$ cat src/rtl/load_store_unit_if.sv
// rtl/load_store_unit_if.sv - request, response and data_memory signal bundle for load_store_unit
interface load_store_unit_if;
  // pipeline request
  logic        req_valid;
  logic        req_ready;
  logic        req_store;
  logic [1:0]  req_size;
  logic        req_unsigned;
  logic [31:0] req_addr;
  logic [31:0] req_wdata;
  // writeback response
  logic        resp_valid;
  logic [31:0] resp_rdata;
  logic        resp_err;
  // data_memory port
  logic        mem_read;
  logic        mem_write;
  logic [31:0] mem_addr;
  logic [31:0] mem_wdata;
  logic [31:0] mem_rdata;

  modport slave (
    input  req_valid, req_store, req_size, req_unsigned, req_addr, req_wdata, mem_rdata,
    output req_ready, resp_valid, resp_rdata, resp_err, mem_read, mem_write, mem_addr, mem_wdata
  );

  modport master (
    output req_valid, req_store, req_size, req_unsigned, req_addr, req_wdata, mem_rdata,
    input  req_ready, resp_valid, resp_rdata, resp_err, mem_read, mem_write, mem_addr, mem_wdata
  );
endinterface

$ cat src/rtl/load_store_unit.sv
// rtl/load_store_unit.sv - MEM-stage load/store sequencer with sub-word RMW; option macro LSU_ALIGN_TRAP_EN
module load_store_unit #(
  parameter int WORD_ADDR_W = 10
) (
  input  logic               clk,
  input  logic               rst_n,
  load_store_unit_if.slave   bus
);

  typedef enum logic [2:0] {IDLE, LOAD, RMW_RD, WRITE, DONE} state_t;

  state_t                   state;
  state_t                   state_nx;
  logic                     accept;
  logic                     req_err;
  logic [1:0]               eff_off;
  logic [1:0]               size_q;
  logic                     uns_q;
  logic [1:0]               off_q;
  logic [WORD_ADDR_W-1:0]   idx_q;
  logic [31:0]              wbuf_q;
  logic [31:0]              rdata_q;
  logic                     err_q;
  logic                     unused_addr_hi;

  // address bits above the word index wrap away
  assign unused_addr_hi = ^bus.req_addr[31:WORD_ADDR_W+2];

  assign accept = bus.req_valid && (state == IDLE);

  // extend the addressed lane of a read word
  function automatic logic [31:0] load_ext(input logic [31:0] word, input logic [1:0] size,
                                           input logic uns, input logic [1:0] off);
    logic [7:0]  b;
    logic [15:0] h;
    b = word[{off, 3'b000} +: 8];
    h = word[{off[1], 4'b0000} +: 16];
    case (size)
      2'b00:   load_ext = {{24{b[7] & ~uns}}, b};
      2'b01:   load_ext = {{16{h[15] & ~uns}}, h};
      default: load_ext = word;
    endcase
  endfunction

  // replace only the addressed lane of the old word with store data
  function automatic logic [31:0] merge(input logic [31:0] old, input logic [31:0] wd,
                                        input logic [1:0] size, input logic [1:0] off);
    logic [31:0] m;
    m = old;
    case (size)
      2'b00:   m[{off, 3'b000} +: 8]     = wd[7:0];
      2'b01:   m[{off[1], 4'b0000} +: 16] = wd[15:0];
      default: m = wd;
    endcase
    return m;
  endfunction

  // classify the incoming request: error and effective lane offset
  always_comb begin
    req_err = (bus.req_size == 2'b11);
    eff_off = bus.req_addr[1:0];
`ifdef LSU_ALIGN_TRAP_EN
    if ((bus.req_size == 2'b01 && bus.req_addr[0]) ||
        (bus.req_size == 2'b10 && bus.req_addr[1:0] != 2'b00)) begin
      req_err = 1'b1;
    end
`else
    if (bus.req_size == 2'b01) begin
      eff_off = {bus.req_addr[1], 1'b0};
    end else if (bus.req_size == 2'b10) begin
      eff_off = 2'b00;
    end
`endif
  end

  // state register
  always_ff @(posedge clk) begin
    if (!rst_n) begin
      state <= IDLE;
    end else begin
      state <= state_nx;
    end
  end

  // next-state selection
  always_comb begin
    state_nx = state;
    case (state)
      IDLE: begin
        if (accept) begin
          if (req_err) begin
            state_nx = DONE;
          end else if (bus.req_store) begin
            state_nx = (bus.req_size == 2'b10) ? WRITE : RMW_RD;
          end else begin
            state_nx = LOAD;
          end
        end
      end
      LOAD:    state_nx = DONE;
      RMW_RD:  state_nx = WRITE;
      WRITE:   state_nx = DONE;
      DONE:    state_nx = IDLE;
      default: state_nx = IDLE;
    endcase
  end

  // state-decoded outputs; memory bus idles at zero outside an access
  always_comb begin
    bus.req_ready  = (state == IDLE);
    bus.mem_read   = (state == LOAD) || (state == RMW_RD);
    bus.mem_write  = (state == WRITE);
    bus.mem_addr   = 32'd0;
    bus.mem_wdata  = 32'd0;
    bus.resp_valid = (state == DONE);
    bus.resp_rdata = 32'd0;
    bus.resp_err   = 1'b0;
    if (bus.mem_read || bus.mem_write) begin
      bus.mem_addr = {{(32-WORD_ADDR_W){1'b0}}, idx_q};
    end
    if (state == WRITE) begin
      bus.mem_wdata = wbuf_q;
    end
    if (state == DONE) begin
      bus.resp_rdata = rdata_q;
      bus.resp_err   = err_q;
    end
  end

  // request latch, load capture and RMW merge
  always_ff @(posedge clk) begin
    if (!rst_n) begin
      size_q  <= 2'b00;
      uns_q   <= 1'b0;
      off_q   <= 2'b00;
      idx_q   <= '0;
      wbuf_q  <= 32'd0;
      rdata_q <= 32'd0;
      err_q   <= 1'b0;
    end else begin
      case (state)
        IDLE: begin
          if (accept) begin
            size_q  <= bus.req_size;
            uns_q   <= bus.req_unsigned;
            off_q   <= eff_off;
            idx_q   <= bus.req_addr[WORD_ADDR_W+1:2];
            wbuf_q  <= bus.req_wdata;
            rdata_q <= 32'd0;
            err_q   <= req_err;
          end
        end
        LOAD:    rdata_q <= load_ext(bus.mem_rdata, size_q, uns_q, off_q);
        RMW_RD:  wbuf_q  <= merge(bus.mem_rdata, wbuf_q, size_q, off_q);
        default: ;
      endcase
    end
  end

endmodule

$ cat src/flat_wrapper.sv
// flat-port wrapper written by rule: the top's interface ports become plain ports
module load_store_unit_flat 
#(
  parameter int WORD_ADDR_W = 10
)
  (clk, rst_n, bus_req_valid, bus_req_store, bus_req_size, bus_req_unsigned, bus_req_addr, bus_req_wdata, bus_mem_rdata, bus_req_ready, bus_resp_valid, bus_resp_rdata, bus_resp_err, bus_mem_read, bus_mem_write, bus_mem_addr, bus_mem_wdata);
  load_store_unit_if bus_i ();
  input  logic clk;
  input  logic rst_n;
  input wire logic [$bits(bus_i.req_valid)-1:0] bus_req_valid;
  input wire logic [$bits(bus_i.req_store)-1:0] bus_req_store;
  input wire logic [$bits(bus_i.req_size)-1:0] bus_req_size;
  input wire logic [$bits(bus_i.req_unsigned)-1:0] bus_req_unsigned;
  input wire logic [$bits(bus_i.req_addr)-1:0] bus_req_addr;
  input wire logic [$bits(bus_i.req_wdata)-1:0] bus_req_wdata;
  input wire logic [$bits(bus_i.mem_rdata)-1:0] bus_mem_rdata;
  output wire logic [$bits(bus_i.req_ready)-1:0] bus_req_ready;
  output wire logic [$bits(bus_i.resp_valid)-1:0] bus_resp_valid;
  output wire logic [$bits(bus_i.resp_rdata)-1:0] bus_resp_rdata;
  output wire logic [$bits(bus_i.resp_err)-1:0] bus_resp_err;
  output wire logic [$bits(bus_i.mem_read)-1:0] bus_mem_read;
  output wire logic [$bits(bus_i.mem_write)-1:0] bus_mem_write;
  output wire logic [$bits(bus_i.mem_addr)-1:0] bus_mem_addr;
  output wire logic [$bits(bus_i.mem_wdata)-1:0] bus_mem_wdata;
  assign bus_i.req_valid = bus_req_valid;
  assign bus_i.req_store = bus_req_store;
  assign bus_i.req_size = bus_req_size;
  assign bus_i.req_unsigned = bus_req_unsigned;
  assign bus_i.req_addr = bus_req_addr;
  assign bus_i.req_wdata = bus_req_wdata;
  assign bus_i.mem_rdata = bus_mem_rdata;
  assign bus_req_ready = bus_i.req_ready;
  assign bus_resp_valid = bus_i.resp_valid;
  assign bus_resp_rdata = bus_i.resp_rdata;
  assign bus_resp_err = bus_i.resp_err;
  assign bus_mem_read = bus_i.mem_read;
  assign bus_mem_write = bus_i.mem_write;
  assign bus_mem_addr = bus_i.mem_addr;
  assign bus_mem_wdata = bus_i.mem_wdata;
  load_store_unit #(.WORD_ADDR_W(WORD_ADDR_W)) u_core (.clk(clk), .rst_n(rst_n), .bus(bus_i));
endmodule
$ cat config.mk
export PLATFORM = asap7
export DESIGN_NAME = load_store_unit_flat
export DESIGN_NICKNAME = d
export VERILOG_FILES = /design/src/rtl/load_store_unit_if.sv /design/src/rtl/load_store_unit.sv /design/src/flat_wrapper.sv
export SDC_FILE = /design/constraint.sdc
export NUM_CORES = 1
export LEC_CHECK = 0
export BUFFER_PORTS_ARGS = -buffer_cell BUFx2_ASAP7_75t_R
export CAP_MARGIN = 20
export CORE_ASPECT_RATIO = 1.25
export CORE_MARGIN = 1.5
export CORE_UTILIZATION = 53
export CORNER = WC
export DETAILED_ROUTE_END_ITERATION = 8
export HOLD_SLACK_MARGIN = 2.0
export PLACE_DENSITY = 0.82
export SYNTH_ARGS = -nofsm -noshare
export SYNTH_HDL_FRONTEND = slang
export SYNTH_SLANG_ARGS = --single-unit
$ cat constraint.sdc
# times in ps, capacitances in fF
create_clock -name clk -period 475 [get_ports clk]
set_input_delay 95 -clock clk [delete_from_list [all_inputs] [get_ports clk]]
set_output_delay 95 -clock clk [all_outputs]
set_load 10 [all_outputs]
=== Word level (Yosys, flattened, before mapping) ===
Cells that the tools add are included.

* Output and inout bits: 101
* Bits in registers: 83
* Word-level logic and storage cells: 59
* Input port bits: 103

* Muxes and demuxes: 19
* Add/sub/neg operators: 2
* Reductions and logical operators: 11
* Shifts and indexed selects: 6
* Equal/unequal tests: 10
* Bitwise gates (word level): 3

{| class="wikitable"
|+ Operator list
! cell !! number
|-
| $pmux 32 s2 || 4
|-
| $mux 32 || 4
|-
| $bwmux 32 || 2
|-
| $shift 16x7->32 const A || 1
|-
| $shift 8x7->32 const A || 1
|-
| $shiftx 16x7->32 || 1
|-
| $shiftx 32x6->16 || 1
|-
| $shiftx 32x6->8 || 1
|-
| $shiftx 8x7->32 || 1
|-
| $neg 5->7 || 2
|-
| $mux 10 || 1
|-
| $mux 3 || 3
|-
| $pmux 3 s3 || 1
|-
| $eq 3x2->1 const B || 2
|-
| $eq 2x1->1 const B || 2
|-
| $eq 2x2->1 const B || 2
|-
| $mux 2 || 2
|-
| $reduce_and 2->1 || 2
|-
| $reduce_bool 2->1 || 2
|-
| $eq 3x1->1 const B || 1
|-
| $eq 3x3->1 const B || 1
|-
| $logic_not 3->1 || 1
|-
| $ne 3x3->1 const B || 1
|-
| $reduce_and 3->1 || 1
|-
| 8 further kinds || 11
|}

=== Logic depth before layout (Yosys ltp) ===
Gate-level depths: netlist (run 1).

* Depth after elaboration: 6
* Depth in mapped cells: 8
* Gate-level depth less buffers: 5

=== Least setup slack after synthesis (run 1) ===
No wires, ideal clock.

* Path type: reg2out
* Start: register u_core.state[1]
* End: output port bus_resp_rdata[10]
* Slack: -47.5 ps
* Required time: 380.0 ps
* Arrival: 427.5 ps
* Stages on the path, launching flop included: 7
* Cell sequence: DFFHQNx1 > INVx2 > BUFx2 > OR3x1 > BUFx2 > BUFx2 > NOR2x1

* Word-level cells in the longest chain between the ends: 2

{| class="wikitable"
|+ RTL lines
! what !! RTL line !! RTL
|-
| start, declared || load_store_unit.sv:12 || <nowiki>state_t state;</nowiki>
|-
| start signal, assigned || load_store_unit.sv:81 || <nowiki>state <= state_nx;</nowiki>
|-
| $eq 3x3->1 || load_store_unit.sv:124 || <nowiki>if (state == DONE) begin</nowiki>
|-
| $mux 32 || load_store_unit.sv:124 ||
|-
| end, declared || flat_wrapper.sv:19 || <nowiki>output wire logic [$bits(bus_i.resp_rdata)-1:0] bus_resp_rdata;</nowiki>
|}

Every way passes these cells.

=== Final worst setup path (run 1) ===
* Start: register u_core.state[1]
* End: output port bus_mem_wdata[31]

* Word-level cells in the longest chain between the ends: 2

{| class="wikitable"
|+ RTL lines
! what !! RTL line !! RTL
|-
| $eq 3x2->1 || load_store_unit.sv:121 || <nowiki>if (state == WRITE) begin</nowiki>
|-
| $mux 32 || load_store_unit.sv:121 ||
|-
| end, declared || flat_wrapper.sv:24 || <nowiki>output wire logic [$bits(bus_i.mem_wdata)-1:0] bus_mem_wdata;</nowiki>
|}

Every way passes these cells.

==> flow_metrics.tcl, run 1 <==
set metrics [dict create \
    status "finished with violations" \
    violations "setup timing" \
    grt_start_max_net_pins 43 \
    synth_area_leaders "DFFHQNx1 29%, NOR2x1 11%, OA21x2 7.8%" \
    path_cells "BUFx3 -> OR3x2 -> BUFx6f -> BUFx12f -> NOR2x2 -> BUFx6f" \
    reg2reg_depth 8 \
    synth-seq-cells 83 \
    fp.dieArea_um2 243.9 \
    p_leak_uw 1.677 \
    cp_slowest_cell "DFFHQNx1" \
    place_congestion 0.6252 \
    clk_pin_slew_ps 40 \
    worst-path-max-fanout 6 \
    cts_tree "built" \
    dp.cells 911 \
    overflow 0 \
    insertion_delay_ps 94 \
    htree_levels 3 \
    crit_type "reg -> out" \
    hold_viol 0 \
    finalNonFillerCells 945 \
    layout_commonest_cell "BUFx2" \
    critPathMostFrequentCell "BUFx6f" \
    min_period_ps 513.9 \
    synth_top_area_share 0.2875 \
    cp_num_cells 6 \
    cts_buffers 9 \
    ant_nets 0 \
    grt_usage 0.1092 \
    required_ps 380 \
    synth_cell_types 29 \
    r2r_start "u_core.state[0]" \
    initialDrtViolationCount 213 \
    ioPinCount 204 \
    power_uw 532.6 \
    syn_inst 716 \
    grt_pass1_vias 6521 \
    fmax_mhz 1946 \
    avgSynthCellArea_um2 0.1176 \
    wire_per_inst_um 2.390 \
    dr.pass1.iters 6 \
    cts_root_buf "BUFx4" \
    max_slew_margin 0.5924 \
    worstHoldPathType "in -> reg" \
    fp.dieW_um 14.27 \
    drc 0 \
    viasPerCell 7.476 \
    slowest_delay_ps 92 \
    vias 7065 \
    final_cell_mix "105 x BUFx2, 82 x DFFHQNx1, 80 x BUFx6f, 64 x OA21x2, 56 x NOR2x1" \
    maxSlewViolCount 0 \
    final_layout_size_suffix_gt1_frac 0.5599 \
    report.final.setup_viol 78 \
    crit_arrival_ps 419 \
    cp-end-kind "output port" \
    whs_path_depth 2 \
    io_buffers 161 \
    crit_buf_inv 4 \
    fin_crit_sh 1.082 \
    diodes 0 \
    ys_seq_area_frac 0.2875 \
    clockBufferDepth 2 \
    rsz0062_at_grt "true" \
    area_growth_pct 25.79 \
    num_rows 51 \
    grt_pass1_wl_mm 3.401 \
    ctsHoldBuffers 0 \
    peakVddDrop_uv 3144 \
    nNetsFinal 941 \
    cts_sinks 83 \
    hpwl_mm 1.742 \
    yosysTopAreaCell "DFFHQNx1" \
    clock_skew_ps 6.072 \
    maxCapViolCount 0 \
    layout_setup_ws_ps -38.91 \
    die_h_um 17.09 \
    core_um2 154.7 \
    path_delay_family "buffers and inverters" \
    initial_core_util 0.5443 \
    yosys_warnings 1 \
    worst_slew_pin_slew_ps 130.4 \
    synth_area_um2 84.19 \
    hold_start "bus_req_addr[4]" \
    wl_mm 2.259 \
    critPathLaunchType "flop" \
    powerDensity_nw_per_um2 5029 \
    cp-startpoint "u_core.state[1]" \
]
-- flip-flops by register name, indices dropped and copies added, names as in the netlist --
register / cells
u_core.err_q: 1
u_core.uns_q: 1
u_core.wbuf_q: 32
u_core.rdata_q: 32
u_core.off_q: 2
u_core.size_q: 2
u_core.idx_q: 10
u_core.state: 3
-- worst register-to-register path: stages (launching register included) --
cell and delay [ps]:
DFFHQNx1 88, BUFx3 35, BUFx4f 29, AND2x6 36
BUFx3 30, AND3x1 41, AO221x2 88, AO221x1 57
AND3x1 39
-- timing repair --
action,in CTS,in global routing
setup endpoints to repair,79,78
endpoints found under the hold margin,0,0
gates cloned,4,1
gates resized for setup,263,34
setup buffers,12,5
pin swaps,7,4
-- synth_stat cells --
cell type / n
OA31x2: 8
OR3x1: 22
AO221x1: 25
INVx2: 5
INVx1: 35
AND2x2: 41
NAND2x1: 37
NOR2x1: 109
AO221x2: 1
OA21x2: 64
AO222x2: 7
AO21x1: 40
NAND2x2: 4
BUFx6f: 8
BUFx4f: 1
OA22x2: 1
BUFx2: 86
OA211x2: 52
NOR3x1: 1
OAI21x1: 8
OR2x2: 1
AND4x1: 11
XNOR2x2: 1
TIELOx1: 1
BUFx3: 21
AO32x1: 9
DFFHQNx1: 83
BUFx12f: 2
AND3x1: 32
-- final timing paths --
kind                        to  slack [ps]
max reg2reg   u_core.wbuf_q[1]          12
min reg2reg   u_core.wbuf_q[4]         112
min            u_core.idx_q[2]          44
max          bus_mem_wdata[31]         -39
-- through the flow --
step	instance area (um^2)	setup TNS, ps	utilization	setup WS (ps)	hold WS (ps)
after global placement	94.27	0	0.6095	28.99	110.5
after floorplan	87.41	0	-	5.371	103.5
final	105.9	-2216	0.6847	-38.91	44.27
after detailed placement	94.27	0	0.6095	24.65	111.2
after CTS	104.2	-2242	0.6738	-39.59	42.32
after global routing	105.9	-3189	0.6847	-52.38	39.51
-- where the power goes --
part	switching, uW	internal (uW)	leakage, uW
Combinational	113	87.8	1.42
Sequential	23.3	194	0.224
Clock	55.7	56.6	0.0347
-- final cells by class --
cell class / count / area [um^2]
Multi-Input combinational cell: 474 / 51.57
Fill cell: 735 / 48.77
Sequential cell: 83 / 24.22
Timing Repair Buffer: 208 / 22.34
Tap cell: 102 / 2.974
Inverter: 40 / 1.881
Clock buffer: 14 / 1.779
Tie cell: 22 / 0.9623
Clock inverter: 2 / 0.1750
-- routing by layer --
metal,wire length [um],up-vias,track usage,part of all wire
M3,1080,623,0.2236,0.48
M2,727,3627,0.2203,0.32
M1,-,2658,-,-
M5,145,2,0.04190,0.064
M7,0,-,0,0
M4,305,153,0.04637,0.14
M6,0,2,0,0
-- kinds of logic (layout without fill, tap and decap cells) --
| group | after synthesis | in the layout | synth area share |
|---|---|---|---|
| buffers and inverters | 158 | 264 | 0.1394 |
| XOR/XNOR | 1 | 1 | 0.001905 |
| other | 1 | 22 | 0.0005196 |
| flip-flops | 83 | 83 | 0.2875 |
| AO/OA/AOI/OAI | 215 | 215 | 0.2970 |
| AND/OR/NAND/NOR | 258 | 258 | 0.2736 |
No activity file was read; power rests on OpenSTA's default activity.
==> inputs of run 2 (changes only) <==
--- a/config.mk
+++ b/config.mk
@@ -5,15 +5,16 @@
 export SDC_FILE = /design/constraint.sdc
 export NUM_CORES = 1
 export LEC_CHECK = 0
+export ABC_AREA = 1
 export BUFFER_PORTS_ARGS = -buffer_cell BUFx2_ASAP7_75t_R
 export CAP_MARGIN = 20
 export CORE_ASPECT_RATIO = 1.25
 export CORE_MARGIN = 1.5
-export CORE_UTILIZATION = 53
+export CORE_UTILIZATION = 55
 export CORNER = WC
 export DETAILED_ROUTE_END_ITERATION = 8
 export HOLD_SLACK_MARGIN = 2.0
-export PLACE_DENSITY = 0.82
+export PLACE_DENSITY = 0.84
 export SYNTH_ARGS = -nofsm -noshare
 export SYNTH_HDL_FRONTEND = slang
 export SYNTH_SLANG_ARGS = --single-unit
==> run 2 against run 1 <==
  * The run still ends with setup timing unresolved
  * Register-to-register slack better by 14 ps
  * Fmax is 3.7% higher
  * Final cell count is 21% higher
  * Area after synthesis is 14% higher
  * Sequential cell count stayed put
  * Die area is 7.7% higher
  * Largest power group is now combinational logic
  * Hold slack worse by 5.5 ps
  * Clock-buffer cell count is 1 higher
==> flow_metrics.tcl, run 2 <==
set metrics [dict create \
    crit_type "reg -> out" \
    drc 0 \
    peakVddDrop_uv 2203 \
    vias 7944 \
    grt_busiest_layer "M2" \
    violations "setup timing" \
    die_h_um 17.75 \
    synth_compound_gate_area_share 0.3308 \
    num_rows 54 \
    cts_buffers 9 \
    synthAdderAreaFrac 0 \
    powerDensity_nw_per_um2 5017 \
    cts_sinks 83 \
    initial_core_util 0.5577 \
    power_switching_uw 242.6 \
    crit_arrival_ps 401 \
    clock_skew_ps 6.528 \
    yosys_warnings 1 \
    cp_slowest_cell "DFFHQNx1" \
    placed_area_um2 108.4 \
    synth_comb_area_leader "compound AO/OA/AOI/OAI gates" \
    power_frac_comb 0.456 \
    hold_viol 0 \
    clk_pin_slew_ps 40 \
    hpwl_mm 1.850 \
    grt_usage 0.1108 \
    fin_crit_sh 1.043 \
    initialDrtViolationCount 172 \
    yosys-top-cells-count "114 x NAND2x1, 105 x INVx1, 83 x AOI21x1, 83 x DFFHQNx1, 79 x OAI21x1" \
    nNetsFinal 1135 \
    min_period_ps 495.5 \
    core_um2 171.6 \
    path_delay_family "buffers and inverters" \
    ys_seq_area_frac 0.2529 \
    p_leak_uw 1.957 \
    worstHoldPathType "in -> reg" \
    htree_levels 3 \
    gr-usage-m2 0.2472 \
    synth_cell_types 28 \
    ant_nets 0 \
    path_cells "BUFx3 -> NAND2x2 -> NOR2x2 -> BUFx6f -> AND2x2 -> BUFx6f" \
    ioPinCount 204 \
    io_buffers 161 \
    yosys.area_share.simple 0.2928 \
    grt_pass1_vias 7277 \
    rsz0062_at_grt "true" \
    worst_slew_pin_slew_ps 211.9 \
    layout_setup_ws_ps -20.50 \
    power.share.clock 0.212 \
    wl_mm 2.454 \
    dr.pass1.iters 4 \
    gr-usage-m3 0.2169 \
    slowest_delay_ps 90 \
    seqPwrFrac 0.332 \
    fp.dieW_um 14.80 \
    p_sw_frac 0.3970 \
    viasPerCell 6.938 \
    async_reset_ff_frac 0 \
    synth-seq-cells 83 \
    gr-usage-m4 0.04506 \
    final_cell_mix "112 x BUFx2, 111 x NAND2x1, 103 x INVx1, 83 x AOI21x1, 82 x DFFHQNx1" \
    cts_tree "built" \
    status "finished with violations" \
    place_congestion 0.5661 \
    crit_buf_inv 3 \
    insertion_delay_ps 97 \
    maxSlewViolCount 0 \
    cp-end-kind "output port" \
    finish.instance_area_um2 121.8 \
    synth_top_area_share 0.2529 \
    overflow 0 \
    reg.largest.list "u_core.rdata_q x32, u_core.wbuf_q x32, u_core.idx_q x10" \
    critPathLaunchType "flop" \
    layout_commonest_cell "BUFx2" \
    finalSetupTns_ps -1191 \
    pre_cts_slack_ps 17.18 \
    maxCapViolCount 0 \
    p_int_uw 366.5 \
    fp.dieArea_um2 262.7 \
    grt_pass1_wl_mm 3.718 \
    avgSynthCellArea_um2 0.1104 \
    diodes 0 \
    synth_ff_type "DFFHQNx1" \
    wire_per_inst_um 2.143 \
    yosysTopAreaCell "DFFHQNx1" \
    worst-path-max-fanout 17 \
    area_growth_pct 27.24 \
    report.final.setup_viol 76 \
    final_layout_size_suffix_gt1_frac 0.3578 \
    power_uw 611.0 \
    cts_root_buf "BUFx4" \
    synth_area_um2 95.72 \
    synth_area_leaders "DFFHQNx1 25%, NAND2x1 10%, AOI21x1 10%" \
    grt_start_max_net_pins 44 \
    yosysMostFrequentCell "NAND2x1" \
    fmax_mhz 2018 \
    final_util 0.7096 \
    synthXorXnorAreaFrac 0 \
    clockBufferDepth 2 \
    max_slew_margin 0.3380 \
    required_ps 380 \
    syn_inst 867 \
    critPathMostFrequentCell "BUFx6f" \
]
==> run 2: changes by cell type in the layout (fill, tap and decap cells not counted), sizes merged, moves of 38 or more <==
cell | previous run | this run
AOI21 | 0 | 83
NAND2 | 41 | 115
OAI21 | 8 | 79
INV | 42 | 112
OA211 | 52 | 2
NOR2 | 109 | 62
AND2 | 41 | 79
==> run 2: per-stage QoR <==
step / hold slack [ps] / std cells
6_report: 38.79 / 1145
5_1_grt: 33.65 / 1145
4_1_cts: 36.00 / 1137
3_5_place_dp: 98.04 / 1112
3_3_place_gp: 97.90 / 1112
2_1_floorplan: 95.17 / 888
==> run 2: final timing paths <==
kind,end,startpoint,cells after the start,slack [ps]
hold reg to reg,u_core.wbuf_q[18],u_core.wbuf_q[18],2,98
setup / recovery,bus_resp_rdata[3],u_core.state[0],6,-21
setup reg to reg,u_core.wbuf_q[12],u_core.state[0],10,25
hold / removal,u_core.state[0],bus_req_store,3,39
==> run 2: power by group through the flow <==
stage / logic, uW / registers (uW) / clock network [uW]
detailed placement: 258 / 210 / 0
finish: 279 / 203 / 130
CTS: 269 / 203 / 130
global route: 290 / 203 / 135
floorplan: 226 / 208 / 0
global placement: 256 / 209 / 0
==> run 2: repair_timing <==
item	in CTS	in global routing
hold buffers	0	0
pin swaps	3	2
gates resized for setup	259	35
setup buffers	5	7
setup endpoints to repair	78	84
gates cloned	4	1
hold endpoints to repair	0	0
==> run 2: cells by family (layout without fill, tap and decap cells) <==
group,Yosys count,after routing
AO/OA/AOI/OAI,278,278
buffers and inverters,194,343
flip-flops,83,83
other,1,22
AND/OR/NAND/NOR,311,311
==> run 2: routing by layer <==
layer | wire length [um] | part of all wire
M7 | 0 | 0
M2 | 816 | 0.33
M6 | 0 | 0
M5 | 114 | 0.046
M3 | 1166 | 0.48
M4 | 357 | 0.15
==> run 2: final cells by class <==
type | instances | area, um^2
Clock buffer | 15 | 2.260
Tie cell | 22 | 0.9623
Sequential cell | 83 | 24.22
Timing Repair Buffer | 216 | 24.93
Tap cell | 108 | 3.149
Clock inverter | 1 | 0.07290
Fill cell | 893 | 49.85
Multi-Input combinational cell | 589 | 61.09
Inverter | 111 | 5.103
==> run 2: tightest hold or removal path, delay by kind of cell <==
kind | cells | cell delay [ps]
buffers and inverters | 1 | 22
AOI/OAI and AO/OA | 2 | 42
==> inputs of run 3 (changes only) <==
--- a/config.mk
+++ b/config.mk
@@ -15,6 +15,7 @@
 export DETAILED_ROUTE_END_ITERATION = 8
 export HOLD_SLACK_MARGIN = 2.0
 export PLACE_DENSITY = 0.84
+export SETUP_SLACK_MARGIN = 15.0
 export SYNTH_ARGS = -nofsm -noshare
 export SYNTH_HDL_FRONTEND = slang
 export SYNTH_SLANG_ARGS = --single-unit
==> run 3 against run 2 <==
  * The flow still finishes with violations (setup timing)
  * Die area stayed put
  * Clock power increased by 27%
  * Design area grew 1.6%
  * Final cell count is 0.70% higher
  * Clock-buffer cell count fell by 1
  * Fmax shrank 2.9%
  * First-iteration DRC count increased by 51%
  * Clock skew increased by 1.8 ps
  * Non-clock buffer count rose by 8
  * Sequential share of layout area down 0.31 points
  * Combinational power rose by 4%
  * Critical path type unchanged
  * Critical endpoint is now bus_mem_wdata[30]
  * Largest cell class unchanged
==> flow_metrics.tcl, run 3 (synthesis results as in run 2) <==
set metrics [dict create \
    status "finished with violations" \
    violations "setup timing" \
    ctsHoldBuffers 0 \
    fp.dieArea_um2 262.7 \
    layout_setup_ws_ps -35.26 \
    critPathLaunchType "flop" \
    max_slew_margin 0.4422 \
    viasPerCell 6.873 \
    finalSetupTns_ps -1872 \
    fin_crit_sh 1.074 \
    fmax_mhz 1960 \
    io_buffers 161 \
    fp.dieW_um 14.80 \
    clockBufferDepth 2 \
    peakVddDrop_uv 2634 \
    m2Wirelength_um 806 \
    report.final.setup_viol 74 \
    initial_core_util 0.5577 \
    crit_type "reg -> out" \
    hold_viol 0 \
    core_um2 171.6 \
    drc 0 \
    final_layout_size_suffix_gt1_frac 0.3646 \
    cts_root_buf "BUFx4" \
    reg.largest.list "u_core.rdata_q x32, u_core.wbuf_q x32, u_core.idx_q x10" \
    placed_area_um2 108.4 \
    grt_start_max_net_pins 38 \
    powerDensity_nw_per_um2 5319 \
    worst_slew_pin_slew_ps 178.5 \
    insertion_delay_ps 99 \
    fillers 883 \
    num_rows 54 \
    die_h_um 17.75 \
    maxSlewViolCount 0 \
    place_congestion 0.5835 \
    r2r_setup_slack_ps 17 \
    rr_endpoint "u_core.rdata_q[30]" \
    worst-path-max-fanout 33 \
    area_growth_pct 29.25 \
    ant_nets 0 \
    ioPinCount 204 \
    diodes 0 \
    reg2reg_depth 13 \
    clock_skew_ps 8.329 \
    wire_per_inst_um 2.126 \
    cts_sinks 83 \
    grt_usage 0.1095 \
    p_leak_uw 1.954 \
    initialDrtViolationCount 260 \
    pre_cts_slack_ps 16.88 \
    overflow 0 \
    grt_pass1_vias 7287 \
    hold_end "u_core.state[0]" \
    regArea_um2 24.22 \
    cts_buffers 9 \
    multiInputGateArea_um2 61.35 \
    crit_arrival_ps 415 \
    min_period_ps 510.3 \
    finish.instance_area_um2 123.7 \
    rsz0062_at_grt "true" \
    layout_commonest_cell "BUFx2" \
    route.m3.wl_mm 1.191 \
    grt_pass1_wl_mm 3.667 \
    cts_tree "built" \
    dr.pass1.iters 4 \
    final_util 0.7208 \
    required_ps 380 \
    worstHoldPathType "in -> reg" \
    vias 7924 \
    wl_m4_um 339 \
    hpwl_mm 1.840 \
    cp-end-kind "output port" \
    nNetsFinal 1143 \
    clk_pin_slew_ps 40 \
    whs_path_depth 3 \
    r2r_start "u_core.state[0]" \
    final_cell_mix "113 x BUFx2, 111 x NAND2x1, 101 x INVx1, 83 x AOI21x1, 82 x DFFHQNx1" \
    htree_levels 3 \
    maxCapViolCount 0 \
    wl_mm 2.451 \
    hold_start "bus_req_store" \
]
run 3: worst max-delay path, cell delays in order (launching register included):
cell	delay, ps
DFFHQNx1	95
INVx1	22
NAND2x1	30
NOR2x1	26
BUFx10	45
AND2x2	45
BUFx4f	40
run 3: worst max-delay path by stage:
stage / slack, ps / cells past startpoint / start / endpoint
after global placement: 23 / 8 / u_core.state[1] / u_core.wbuf_q[9]
after detailed placement: 17 / 8 / u_core.state[1] / u_core.wbuf_q[13]
final: -35 / 6 / u_core.state[0] / bus_mem_wdata[30]
after global routing: -49 / 6 / u_core.state[0] / bus_mem_wdata[20]
after floorplan: 15 / 7 / u_core.state[1] / bus_mem_read
after CTS: -30 / 6 / u_core.state[0] / bus_mem_wdata[21]
run 3: repair_timing:
item / CTS / global route
pin swaps: 4 / 2
cloned: 2 / 7
gates resized for setup: 248 / 57
setup buffers: 10 / 7
endpoints found under the setup margin: 84 / 129
hold endpoints to repair: 0 / 0
run 3: area by class of cell:
type / instances / area share
inverter: 111 / 0.04184
clock buffer: 14 / 0.02322
tie: 22 / 0.007778
timing repair buffer: 224 / 0.2066
tap: 108 / 0.02546
multi-input combinational: 589 / 0.4959
clock inverter: 2 / 0.003418
sequential: 83 / 0.1958
run 3: routing by layer:
| layer | vias to the layer above | GRT usage | share of wire |
|---|---|---|---|
| M1 | 3097 | - | - |
| M2 | 4144 | 0.2363 | 0.33 |
| M3 | 581 | 0.2142 | 0.49 |
| M4 | 102 | 0.04398 | 0.14 |
| M5 | 0 | 0.04133 | 0.047 |
| M6 | 0 | 0 | 0 |
| M7 | - | 0 | 0 |
run 3: power by group:
group / switching (uW) / internal (uW) / leakage [uW]
logic: 180 / 109 / 1.67
registers: 9.06 / 193 / 0.223
clock network: 63.0 / 102 / 0.0624
total: 252 / 404 / 1.95
run 3: metrics by stage:
step | cells | hold WS [ps] | power [uW]
finish | 1153 | 35.27 | 658.0
global route | 1153 | 32.62 | 675.8
CTS | 1140 | 32.31 | 637.3
detailed placement | 1112 | 97.85 | 466.2
global placement | 1112 | 98.02 | 464.6
floorplan | 888 | 95.17 | 434.3
